### config.mk
export PLATFORM = ihp-sg13g2
export DESIGN_NAME = cdb_arbiter_flat
export DESIGN_NICKNAME = d
export VERILOG_FILES = /design/src/rtl/tomasulo_pkg.sv /design/src/rtl/cdb_arbiter_if.sv /design/src/rtl/rr_pick.sv /design/src/rtl/cdb_arbiter.sv /design/src/flat_wrapper.sv
export SDC_FILE = /design/constraint.sdc
export NUM_CORES = 1
export LEC_CHECK = 0
export BUFFER_PORTS_ARGS = -buffer_cell sg13g2_buf_4
export CAP_MARGIN = 20
export CORE_ASPECT_RATIO = 0.9
export CORE_MARGIN = 20
export CORE_UTILIZATION = 50
export CTS_BUF_LIST = sg13g2_buf_4 sg13g2_buf_8
export CTS_CLUSTER_DIAMETER = 80
export DETAILED_ROUTE_END_ITERATION = 8
export PLACE_DENSITY = 0.95
export REMOVE_ABC_BUFFERS = 1
export SETUP_SLACK_MARGIN = 0.02
export SLEW_MARGIN = 40
export SYNTH_ARGS = -nofsm -noshare
export SYNTH_HDL_FRONTEND = slang
export SYNTH_SLANG_ARGS = --single-unit
### constraint.sdc
create_clock -name clk -period 4.1 [get_ports clk]
set_input_delay 0.615 -clock clk [delete_from_list [all_inputs] [get_ports clk]]
set_output_delay 0.615 -clock clk [all_outputs]
set_load 0.01 [all_outputs]
### src/rtl/tomasulo_pkg.sv
// Shared Tomasulo definitions: tag/data widths, the "no tag" label,
// and functional-unit indices used by the CDB requesters.
package tomasulo_pkg;

    localparam int LABEL_W = 5;
    localparam int DATA_W  = 32;

    localparam logic [LABEL_W-1:0] NO_LABEL = 5'd0;

    localparam int FU_ALU = 0;
    localparam int FU_LS  = 1;
    localparam int FU_MUL = 2;
    localparam int FU_DIV = 3;

endpackage

### src/rtl/cdb_arbiter_if.sv
// Request/broadcast bundle between functional units and the CDB arbiter.
// master = arbiter side, slave = requesters/consumers side.
interface cdb_arbiter_if
    import tomasulo_pkg::*;
#(
    parameter int NREQ = 4,
    parameter int DW   = DATA_W,
    parameter int LW   = LABEL_W
) ();

    logic [NREQ-1:0]    req_valid;
    logic [NREQ*LW-1:0] req_label;
    logic [NREQ*DW-1:0] req_data;
    logic [NREQ-1:0]    req_ready;
    logic               BCEN;
    logic [LW-1:0]      BClabel;
    logic [DW-1:0]      BCdata;
    logic [2:0]         grant_id;

    modport master (
        input  req_valid, req_label, req_data,
        output req_ready, BCEN, BClabel, BCdata, grant_id
    );

    modport slave (
        output req_valid, req_label, req_data,
        input  req_ready, BCEN, BClabel, BCdata, grant_id
    );

endinterface

### src/rtl/rr_pick.sv
// Combinational round-robin picker: rotate requests so ptr_i is bit 0,
// take the lowest set bit, then rotate the winner back to absolute index.
module rr_pick #(
    parameter int N  = 4,
    parameter int IW = (N > 1) ? $clog2(N) : 1
) (
    input  logic [N-1:0]  req_i,
    input  logic [IW-1:0] ptr_i,
    output logic [N-1:0]  gnt_o,
    output logic [IW-1:0] idx_o,
    output logic          any_o
);

    logic [N-1:0]  rot;
    logic [IW-1:0] pos;
    logic [IW:0]   sum;

    // Rotate, priority-encode, rotate back.
    always_comb begin
        rot = N'({req_i, req_i} >> ptr_i);
        pos = '0;
        for (int i = N - 1; i >= 0; i--) begin
            if (rot[i]) pos = IW'(i);
        end
        any_o = |rot;
        sum = {1'b0, pos} + {1'b0, ptr_i};
        if (sum >= (IW+1)'(N)) sum = sum - (IW+1)'(N);
        idx_o = sum[IW-1:0];
        gnt_o = any_o ? (N'(1) << idx_o) : '0;
    end

endmodule

### src/rtl/cdb_arbiter.sv
// Common Data Bus arbiter: one round-robin winner per cycle, registered
// BCEN/BClabel/BCdata broadcast. Optional counters under CDB_STATS_EN.
module cdb_arbiter
    import tomasulo_pkg::*;
#(
    parameter int NREQ = 4,
    parameter int DW   = DATA_W,
    parameter int LW   = LABEL_W
) (
    input  logic         clk,
    input  logic         nRST,
    cdb_arbiter_if.master bus
`ifdef CDB_STATS_EN
    ,
    output logic [31:0]  bc_count,
    output logic [31:0]  conflict_count
`endif
);

    localparam int IW = (NREQ > 1) ? $clog2(NREQ) : 1;

    logic [NREQ-1:0] elig;
    logic [NREQ-1:0] gnt;
    logic [IW-1:0]   idx;
    logic            any;

    logic [IW-1:0]   ptr_q, ptr_d;
    logic            bcen_q, bcen_d;
    logic [LW-1:0]   label_q, label_d;
    logic [DW-1:0]   data_q, data_d;
    logic [IW-1:0]   gid_q, gid_d;

    // Label-0 requests are protocol errors; they are simply skipped.
    always_comb begin
        elig = '0;
        for (int i = 0; i < NREQ; i++) begin
            elig[i] = bus.req_valid[i] &&
                      (bus.req_label[i*LW +: LW] != LW'(NO_LABEL));
        end
    end

    rr_pick #(
        .N  (NREQ),
        .IW (IW)
    ) u_pick (
        .req_i (elig),
        .ptr_i (ptr_q),
        .gnt_o (gnt),
        .idx_o (idx),
        .any_o (any)
    );

    assign bus.req_ready = nRST ? gnt : '0;

    // Next broadcast and pointer; idle cycles broadcast zeros.
    always_comb begin
        bcen_d  = any;
        label_d = any ? bus.req_label[idx*LW +: LW] : '0;
        data_d  = any ? bus.req_data[idx*DW +: DW] : '0;
        gid_d   = any ? idx : '0;
        ptr_d   = ptr_q;
        if (any) begin
            ptr_d = (idx == IW'(NREQ - 1)) ? '0 : idx + 1'b1;
        end
    end

    // Broadcast register and round-robin pointer.
    always_ff @(posedge clk) begin
        if (!nRST) begin
            bcen_q  <= 1'b0;
            label_q <= '0;
            data_q  <= '0;
            gid_q   <= '0;
            ptr_q   <= '0;
        end else begin
            bcen_q  <= bcen_d;
            label_q <= label_d;
            data_q  <= data_d;
            gid_q   <= gid_d;
            ptr_q   <= ptr_d;
        end
    end

    assign bus.BCEN     = bcen_q;
    assign bus.BClabel  = label_q;
    assign bus.BCdata   = data_q;
    assign bus.grant_id = 3'(gid_q);

`ifdef CDB_STATS_EN
    logic conflict;

    assign conflict = $countones(elig) > 1;

    // Saturating counters; bc_count steps on the edge BCEN rises for a grant.
    always_ff @(posedge clk) begin
        if (!nRST) begin
            bc_count       <= '0;
            conflict_count <= '0;
        end else begin
            if (bcen_d && bc_count != '1) begin
                bc_count <= bc_count + 1'b1;
            end
            if (conflict && conflict_count != '1) begin
                conflict_count <= conflict_count + 1'b1;
            end
        end
    end
`endif

endmodule
### src/flat_wrapper.sv
// flat-port wrapper written by rule: the top's interface ports become plain ports
module cdb_arbiter_flat import tomasulo_pkg::*;
#(
    parameter int NREQ = 4,
    parameter int DW   = DATA_W,
    parameter int LW   = LABEL_W
)
  (clk, nRST, bus_req_valid, bus_req_label, bus_req_data, bus_req_ready, bus_BCEN, bus_BClabel, bus_BCdata, bus_grant_id);
  cdb_arbiter_if #(.NREQ(NREQ), .DW(DW), .LW(LW)) bus_i ();
  input  logic clk;
  input  logic nRST;
  input wire logic [$bits(bus_i.req_valid)-1:0] bus_req_valid;
  input wire logic [$bits(bus_i.req_label)-1:0] bus_req_label;
  input wire logic [$bits(bus_i.req_data)-1:0] bus_req_data;
  output wire logic [$bits(bus_i.req_ready)-1:0] bus_req_ready;
  output wire logic [$bits(bus_i.BCEN)-1:0] bus_BCEN;
  output wire logic [$bits(bus_i.BClabel)-1:0] bus_BClabel;
  output wire logic [$bits(bus_i.BCdata)-1:0] bus_BCdata;
  output wire logic [$bits(bus_i.grant_id)-1:0] bus_grant_id;
  assign bus_i.req_valid = bus_req_valid;
  assign bus_i.req_label = bus_req_label;
  assign bus_i.req_data = bus_req_data;
  assign bus_req_ready = bus_i.req_ready;
  assign bus_BCEN = bus_i.BCEN;
  assign bus_BClabel = bus_i.BClabel;
  assign bus_BCdata = bus_i.BCdata;
  assign bus_grant_id = bus_i.grant_id;
  cdb_arbiter #(.NREQ(NREQ), .DW(DW), .LW(LW)) u_core (.clk(clk), .nRST(nRST), .bus(bus_i));
endmodule
==> results of run 1 <==
-- flip-flops by register name, summed over array words and instances (netlist names) --
| name | count |
|---|---|
| u_core.bus.BCdata | 32 |
| u_core.bus.BClabel | 5 |
| u_core.gid_q | 2 |
| u_core.ptr_q | 2 |
| u_core.bus.BCEN | 1 |
-- layout make-up --
type,instances,area [um2],share of cell area (%)
sequential,42,2060,24.8
timing repair buffer,222,3040,36.7
multi-input combinational,212,2470,29.7
clock inverter,6,32.7,0.394
tie,43,312,3.76
clock buffer,9,131,1.58
inverter,46,250,3.02
-- layout by cell type (no fill, tap or decap), drive strengths merged --
| cell | n |
|---|---|
| a21o | 41 |
| a21oi | 6 |
| a221oi | 5 |
| a22oi | 2 |
| and2 | 1 |
| and3 | 2 |
| buf | 231 |
| dfrbpq | 42 |
| inv | 52 |
| mux2 | 37 |
| nand2 | 5 |
| nand2b | 1 |
| nand3 | 42 |
| nand4 | 1 |
| nor2 | 12 |
| nor2b | 2 |
| nor3 | 2 |
| nor4 | 2 |
| o21ai | 47 |
| or2 | 2 |
| or3 | 1 |
| or4 | 1 |
| tiehi | 42 |
| tielo | 1 |
-- where the power goes --
part	total [mW]	internal [mW]	switching, mW
clock network	0.179	0.0850	0.0939
registers	0.654	0.639	0.0154
logic	0.382	0.222	0.160
-- critical path, stage by stage --
cell and delay, ns:
buf_4 0.06, or3_1 0.16, o21ai_1 0.30, nand3_1 0.17, and3_2 0.15, or2_1 0.21, nor2_1 0.10, nor2b_1 0.12
buf_4 0.10
-- cells by family (layout without fill, tap and decap cells) --
group | count (synthesis) | in the layout
compound gates | 101 | 101
other cells | 2 | 43
mux | 37 | 37
simple gates | 74 | 74
flops | 42 | 42
buf+inv | 73 | 283
-- per-layer routing --
layer	wire length (um)	vias to the layer above	GRT usage [%]
Metal1	-	1621	-
Metal2	8690	1480	29.5
Metal3	7110	129	16.1
Metal4	717	2	0
Metal5	1	-	0
-- path summary, 6_finish.rpt --
check | startpoint | endpoint | slack [ns]
min reg2reg | u_core.ptr_q[1] | u_core.ptr_q[1] | 0.39
min | u_core.ptr_q[1] | u_core.ptr_q[1] | 0.39
max reg2reg | u_core.ptr_q[1] | u_core.bus.BCdata[29] | 2.18
max | bus_req_label[2] | bus_req_ready[1] | 1.49
==> results.yml, run 1 <==
place:
  dp.cells: 565
  numPortBuffers: 197
  placement.cell_area_mm2: 0.00813
  post-place-ws_ns: 1.50
  dp.final_hpwl_um: 14500
  routabilityCongestion: 0.616
synth:
  muxShareOfSynthArea_pct: 13.0
  yosysTopAreaCell: "dfrbpq_1"
  yosysWarningCount: 1
  synth_cell_types: 29
  synth_xor_area_share_pct: 0
  synth_area_mm2: 0.00517
  synth_comb_area_leader: "compound AO/OA/AOI/OAI gates"
  synthTopCellsByArea: "dfrbpq_1 40%, mux2_1 13%, a21o_1 10%"
  seq_area_frac_synth_pct: 39.8
  yosys.area.top_type_share_pct: 39.8
  yosys.area_share.simple_pct: 13.3
  syn_avg_cell_area_um2: 15.7
  synth_compound_area_share_pct: 21.4
  synth_seq_cells: 42
  synthCells: 329
  synthTopCellsByCount: "47 x o21ai_1, 46 x inv_1, 42 x dfrbpq_1, 42 x nand3_1, 41 x a21o_1"
  synth_ff_type: "dfrbpq_1"
  yosysMostFrequentCell: "o21ai_1"
die:
  die_x_um: 147
  die_area_mm2: 0.0201
  taps: 0
  num_rows: 24
  io-pin-count: 199
  core_region_area_mm2: 0.00967
  start_util_pct: 53.5
  fp.dieH_um: 136
power_and_ir_drop:
  leakagePower_nw: 177
  ir_worst_vdd_uv: 1190
  finalPower_mw: 1.22
  power.density_mw_per_mm2: 147
global_routing:
  grt.overflow.total: 0
  grt_max_degree: 9
  grt_pass1_wl_um: 23500
  antenna_found_initial: 0
  grt_pass1_vias: 3088
  grtUsageTotal_pct: 10.9
finish:
  final_area_mm2: 0.00829
  utilization_pct: 85.8
  n_antenna_cell: 0
  syn2layout_area_growth_pct: 60.4
  finalNetCount: 730
  drive_gt1_share_pct: 36.7
  fillers: 324
  stdcell_count: 580
timing:
  slew_headroom_pct: 85.2
  setup_violations: 0
  setup_slack_ns: 1.49
  layout_worst_path_cycle_share_pct: 63.6
  slew_violations: 0
  skew_ns: 0.00761
  period_needed_ns: 2.61
  finalSetupTns_ns: 0
  worstMarginPinSlew_ns: 0.371
  drv_fanout: 0
  hold_ws_ns: 0.390
  timing.fmax_mhz: 383
  rsz0062_at_grt: "false"
  hold_viol: 0
clocking:
  clkTransAtPathRegs_ns: 0.05
  numClockSinks: 42
  h-tree-depth: 3
  cts_resized: 0
  cts-root-buf: "buf_4"
  cts_tree: "built"
  cts_hold_buf: 0
  clk_path_buf_depth: 2
  post-cts-setup-buffer-count: 0
  cts_buffers: 9
  insertion_delay_ns: 0.23
worst_setup_path:
  critPathArrivalTime_ns: 1.99
  cp_max_fo: 8
  end_kind: "output port"
  critPathKind: "in2out"
  critPathLaunchType: "primary input"
  cp.required_ns: 3.48
  reg2reg_depth: 10
detailed_routing:
  route.detailed.drc: 0
  antenna_left: 0
  drt-initial-drc-count: 288
  dr.pass1.iters: 4
  viasPerCell: 5.57
  via_count: 3232
  routed_wl_um: 16500
  wire_per_inst_um: 28.5
run_status:
  status: "finished, final reports clean"
hold_path:
  hold_path_class: "reg2reg"
  whs_path_depth: 2
flow_run:
  maxCapViolCount: 0
(Power assumes the default switching activity.)
==> run 2, diff against run 1 <==
--- a/config.mk
+++ b/config.mk
@@ -5,15 +5,16 @@
 export SDC_FILE = /design/constraint.sdc
 export NUM_CORES = 1
 export LEC_CHECK = 0
+export ABC_AREA = 1
 export BUFFER_PORTS_ARGS = -buffer_cell sg13g2_buf_4
 export CAP_MARGIN = 20
 export CORE_ASPECT_RATIO = 0.9
 export CORE_MARGIN = 20
-export CORE_UTILIZATION = 50
+export CORE_UTILIZATION = 44
 export CTS_BUF_LIST = sg13g2_buf_4 sg13g2_buf_8
 export CTS_CLUSTER_DIAMETER = 80
 export DETAILED_ROUTE_END_ITERATION = 8
-export PLACE_DENSITY = 0.95
+export PLACE_DENSITY = 0.89
 export REMOVE_ABC_BUFFERS = 1
 export SETUP_SLACK_MARGIN = 0.02
 export SLEW_MARGIN = 40
==> constraint.sdc (replaced) <==
create_clock -name clk -period 2.28 [get_ports clk]
set_input_delay 0.342 -clock clk [delete_from_list [all_inputs] [get_ports clk]]
set_output_delay 0.342 -clock clk [all_outputs]
set_load 0.01 [all_outputs]
==> run 2 against run 1 <==
Synthesized area up 17%. Utilization down 15 points. Via count up 18%. Clock skew down 0.0043 ns. Cell area up 12%. Global-route usage down 1.1 points. Cell count up 32%. Register-to-register slack worse by 1.9 ns. First-iteration DRC count down 29%.
==> results.yml, run 2 <==
clocking:
  cts_resized: 0
  numClockSinks: 42
  clk_path_buf_depth: 2
  post-cts-setup-buffer-count: 0
  insertion_delay_ns: 0.23
  cts-root-buf: "buf_4"
  clkTransAtPathRegs_ns: 0.05
  cts_hold_buf: 0
  h-tree-depth: 3
  cts_tree: "built"
  cts_buffers: 9
timing:
  skew_ns: 0.00330
  timing.fmax_mhz: 487
  rsz0062_at_grt: "false"
  drv_fanout: 0
  slew_headroom_pct: 92.7
  hold_viol: 0
  layout_worst_path_cycle_share_pct: 90.0
  setup_violations: 0
  setup_slack_ns: 0.228
  slew_violations: 0
  worstMarginPinSlew_ns: 0.182
  period_needed_ns: 2.05
synth:
  yosysWarningCount: 1
  synth_seq_cells: 42
  synth_area_mm2: 0.00604
  synthCells: 496
  yosys.area.top_type_share_pct: 34.1
  yosys.area_share.simple_pct: 55.5
  synthTopCellsByArea: "dfrbpq_1 34%, nand2_1 25%, nand3_1 14%"
  synthTopCellsByCount: "204 x nand2_1, 91 x nand3_1, 57 x nor2b_1"
  synth_xor_area_share_pct: 0
  synth_compound_area_share_pct: 0.751
  yosysMostFrequentCell: "nand2_1"
  synth_ff_type: "dfrbpq_1"
  synth_comb_area_leader: "simple AND/OR/NAND/NOR gates"
  syn_avg_cell_area_um2: 12.2
  yosysTopAreaCell: "dfrbpq_1"
  synth_cell_types: 21
  seq_area_frac_synth_pct: 34.1
  muxShareOfSynthArea_pct: 0
finish:
  drive_gt1_share_pct: 32.7
  final_common_cell: "buf_4"
  final_cell_mix: "206 x buf_4, 204 x nand2_1, 91 x nand3_1"
  seqCellArea_mm2: 0.00206
  stdcell_count: 764
  n_antenna_cell: 0
  largest_reg_flops: 32
  fillers: 664
  multi_input_area_mm2: 0.00340
  syn2layout_area_growth_pct: 53.1
  finalNetCount: 914
worst_setup_path:
  cp_common_cell: "nand2_1"
  cp.required_ns: 1.94
  end_kind: "output port"
  max_stage_delay_ns: 0.29
  critPathArrivalTime_ns: 1.71
  cp_max_fo: 7
  crit_chain: "nand3_1 -> nand2_2 -> nand2_1 -> nand2_1 -> nand2_1 -> nand2_2 -> nand3_1 -> buf_1 -> nand2_1 -> nand2_2 -> nor3_1 -> buf_4"
  cp_slowest_cell: "dfrbpq_1"
  critPathKind: "reg2out"
  critPathLaunchType: "register"
die:
  taps: 0
  die_x_um: 164
  start_util_pct: 46.4
  num_rows: 28
  core_region_area_mm2: 0.0130
  die_area_mm2: 0.0247
  io-pin-count: 199
  fp.dieH_um: 151
place:
  dp.cells: 747
  routabilityCongestion: 0.608
  post-place-ws_ns: 0.159
  numPortBuffers: 197
  dp.final_hpwl_um: 15900
global_routing:
  grt_pass1_vias: 3915
  grt.overflow.total: 0
  antenna_found_initial: 0
  grt_pass1_wl_um: 27100
  grtUsageTotal_pct: 9.84
  grt_max_degree: 9
detailed_routing:
  route.detailed.drc: 0
  wire_per_inst_um: 23.9
  antenna_left: 0
  drt-initial-drc-count: 204
  via_count: 3818
  dr.pass1.iters: 4
  routed_wl_um: 18300
  viasPerCell: 5.00
run_status:
  status: "finished, final reports clean"
flow_run:
  maxCapViolCount: 0
hold_path:
  hold_path_class: "in2reg"
-- run 2: layout make-up --
type	count	share of cell area, %
timing repair buffer	249	35.1
tie	43	3.38
multi-input combinational	404	36.8
clock buffer	9	1.41
clock inverter	6	0.353
sequential	42	22.3
inverter	11	0.765
-- run 2: final timing paths --
kind / start / endpoint / cells after the start / slack (ns)
max: u_core.ptr_q[0] / bus_req_ready[0] / 12 / 0.23
min: nRST / u_core.ptr_q[0] / 3 / 0.27
max reg2reg: u_core.ptr_q[0] / u_core.bus.BCdata[13] / 17 / 0.33
min reg2reg: u_core.ptr_q[0] / u_core.ptr_q[0] / 2 / 0.44
-- run 2: logic make-up after synthesis --
family / after synthesis
AO/OA/AOI/OAI: 5
buffers and inverters: 48
flip-flops: 42
other: 2
AND/OR/NAND/NOR: 399
-- run 2: worst max-delay path: cells and delay by family (launching register included) --
kind / cells / cell delay, ns
AND/OR/NAND/NOR: 10 / 0.93
flip-flops: 1 / 0.29
buffers and inverters: 2 / 0.27
-- run 2: per-stage QoR --
stage / util (%) / instance area (um2) / TNS (ns) / hold slack (ns)
6_report: 71.1 / 9250 / 0 / 0.274
4_1_cts: 71.0 / 9230 / 0 / 0.262
3_3_place_gp: 69.7 / 9070 / 0 / 0.431
2_1_floorplan: - / 5840 / -34.73 / 0.372
3_5_place_dp: 69.7 / 9070 / 0 / 0.430
5_1_grt: 71.1 / 9250 / 0 / 0.256
-- run 2: routing by layer --
layer,vias to the layer above,track usage (%),part of all wire (%),wire [um]
Metal1,2071,-,-,-
Metal2,1647,24.5,52,9540
Metal3,100,15.9,45,8210
Metal4,0,0.133,2.8,504
Metal5,-,0,0,0
Power of run 2 is left out: the tool's default activity adds up to more than one toggle a clock period on the data nets, which glitch-free logic cannot reach.
==> run 3, diff against run 2 <==
--- a/config.mk
+++ b/config.mk
@@ -10,11 +10,11 @@
 export CAP_MARGIN = 20
 export CORE_ASPECT_RATIO = 0.9
 export CORE_MARGIN = 20
-export CORE_UTILIZATION = 44
+export CORE_UTILIZATION = 49
 export CTS_BUF_LIST = sg13g2_buf_4 sg13g2_buf_8
 export CTS_CLUSTER_DIAMETER = 80
 export DETAILED_ROUTE_END_ITERATION = 8
-export PLACE_DENSITY = 0.89
+export PLACE_DENSITY = 0.84
 export REMOVE_ABC_BUFFERS = 1
 export SETUP_SLACK_MARGIN = 0.02
 export SLEW_MARGIN = 40
==> constraint.sdc (replaced) <==
create_clock -name clk -period 2.12 [get_ports clk]
set_input_delay 0.318 -clock clk [delete_from_list [all_inputs] [get_ports clk]]
set_output_delay 0.318 -clock clk [all_outputs]
set_load 0.01 [all_outputs]
==> run 3 against run 2 <==
Utilization is 7.7 points higher. Critical path depth grew 3. Wire length is 0.31% higher. Clock skew up 0.0011 ns. Sequential share of layout area shrank 0.29 points. Clock-buffer cell count unchanged. First-iteration DRC count up 6.4%. Global-route usage increased by 0.58 points. Flip-flop and latch count unchanged. Worst setup slack lost 0.13 ns. Highest routed layer unchanged.
==> results.yml, run 3 (synthesis gave the netlist of run 2 again) <==
global_routing:
  grtUsageTotal_pct: 10.4
  grt_max_degree: 9
  grt.overflow.total: 0
  grt_pass1_vias: 3805
  grt_pass1_wl_um: 26500
  antenna_found_initial: 0
worst_setup_path:
  cp_common_cell: "nand2_2"
  rrSetupSlack_ns: 0.28
  end_kind: "output port"
  max_stage_delay_ns: 0.23
  r2r_end: "u_core.bus.BCdata[0]"
  cp.required_ns: 1.80
  crit_chain: "inv_4 -> nand3_1 -> nand2_2 -> nand2_1 -> nand2_2 -> inv_1 -> nand2_2 -> nand3_1 -> buf_1 -> inv_1 -> nand2_2 -> nand2_2 -> inv_4 -> nor3_1 -> buf_4"
  critPathKind: "reg2out"
  critPathLaunchType: "register"
  reg2reg_depth: 17
  r2r_start: "u_core.ptr_q[0]"
  cp_slowest_cell: "dfrbpq_2"
  critPathArrivalTime_ns: 1.70
  cp_max_fo: 8
detailed_routing:
  antenna_left: 0
  route.metal4.wl_um: 460
  wl_metal2_um: 9170
  drt-initial-drc-count: 217
  viasPerCell: 4.96
  routed-wl-metal3_um: 8680
  dr.pass1.iters: 4
  route.detailed.drc: 0
  via_count: 3847
  routed_wl_um: 18300
  wire_per_inst_um: 23.6
clocking:
  cts_tree: "built"
  insertion_delay_ns: 0.23
  clkTransAtPathRegs_ns: 0.04
  h-tree-depth: 3
  numClockSinks: 42
  clk_path_buf_depth: 2
  cts_buffers: 9
  cts-root-buf: "buf_4"
timing:
  slew_headroom_pct: 91.8
  setup_violations: 0
  slew_violations: 0
  drv_fanout: 0
  skew_ns: 0.00440
  timing.fmax_mhz: 495
  period_needed_ns: 2.02
  hold_viol: 0
  layout_worst_path_cycle_share_pct: 95.2
  worstMarginPinSlew_ns: 0.205
place:
  dp.cells: 754
  numPortBuffers: 197
  dp.final_hpwl_um: 15800
  routabilityCongestion: 0.576
  placement.cell_area_mm2: 0.00916
die:
  io-pin-count: 199
  num_rows: 27
  die_area_mm2: 0.0228
  die_x_um: 157
  core_region_area_mm2: 0.0119
  taps: 0
  start_util_pct: 50.7
  fp.dieH_um: 145
finish:
  syn2layout_area_growth_pct: 55.2
  utilization_pct: 78.8
  stdcell_count: 775
  final_area_mm2: 0.00938
  final_common_cell: "buf_4"
  largest_reg_flops: 32
  final_cell_mix: "207 x buf_4, 204 x nand2_1, 91 x nand3_1"
  drive_gt1_share_pct: 32.9
  fillers: 561
  n_antenna_cell: 0
  finalNetCount: 925
hold_path:
  hold_path_class: "in2reg"
  min-delay-start: "nRST"
  whs_path_depth: 3
  holdPathEnd: "u_core.ptr_q[0]"
flow_run:
  maxCapViolCount: 0
run_status:
  status: "finished, final reports clean"
## run 3: through the flow
step,TNS [ns],hold slack (ns),setup slack [ns]
2_1_floorplan,-40.75,0.372,-1.08
5_1_grt,-0.0128,0.240,-0.0128
6_report,0,0.256,0.101
3_3_place_gp,0,0.424,0.240
3_5_place_dp,0,0.421,0.117
4_1_cts,0,0.241,0.0960
## run 3: layer usage
layer	share of wire, %	global-route usage (%)	up-vias
Metal1	-	-	2095
Metal2	50	24.9	1667
Metal3	47	17.4	85
Metal4	2.5	0	0
Metal5	0	0	-
## run 3: how the worst max path moves through the flow
stage | from | to | depth (start not counted)
5_1_grt | u_core.ptr_q[0] | bus_req_ready[2] | 15
3_5_place_dp | bus_req_label[17] | u_core.bus.BCdata[18] | 17
4_1_cts | u_core.ptr_q[0] | bus_req_ready[0] | 11
2_1_floorplan | bus_req_label[17] | bus_req_ready[3] | 12
6_report | u_core.ptr_q[0] | bus_req_ready[2] | 15
3_3_place_gp | bus_req_label[7] | u_core.bus.BCdata[18] | 17
## run 3: final cells by class
class	count	area, um2	share of cell area, %
repair buffers	260	3360	35.9
clock buffers	9	131	1.39
tie cells	43	312	3.33
multi-input cells	404	3410	36.3
flip-flops and latches	42	2060	22.0
clock inverters	6	32.7	0.348
inverters	11	70.8	0.755
## run 3: critical path: cells and delay by family, from the launching register on
family / cells / cell delay (ns)
buf+inv: 6 / 0.48
flops: 1 / 0.23
simple gates: 9 / 0.76
## run 3: repair_timing
item,4_1_cts,5_1_grt
hold buffers,0,0
setup endpoints to repair,0,3
setup buffers,0,6
gates resized for setup,0,2
Power of run 3 is left out for the same reason.
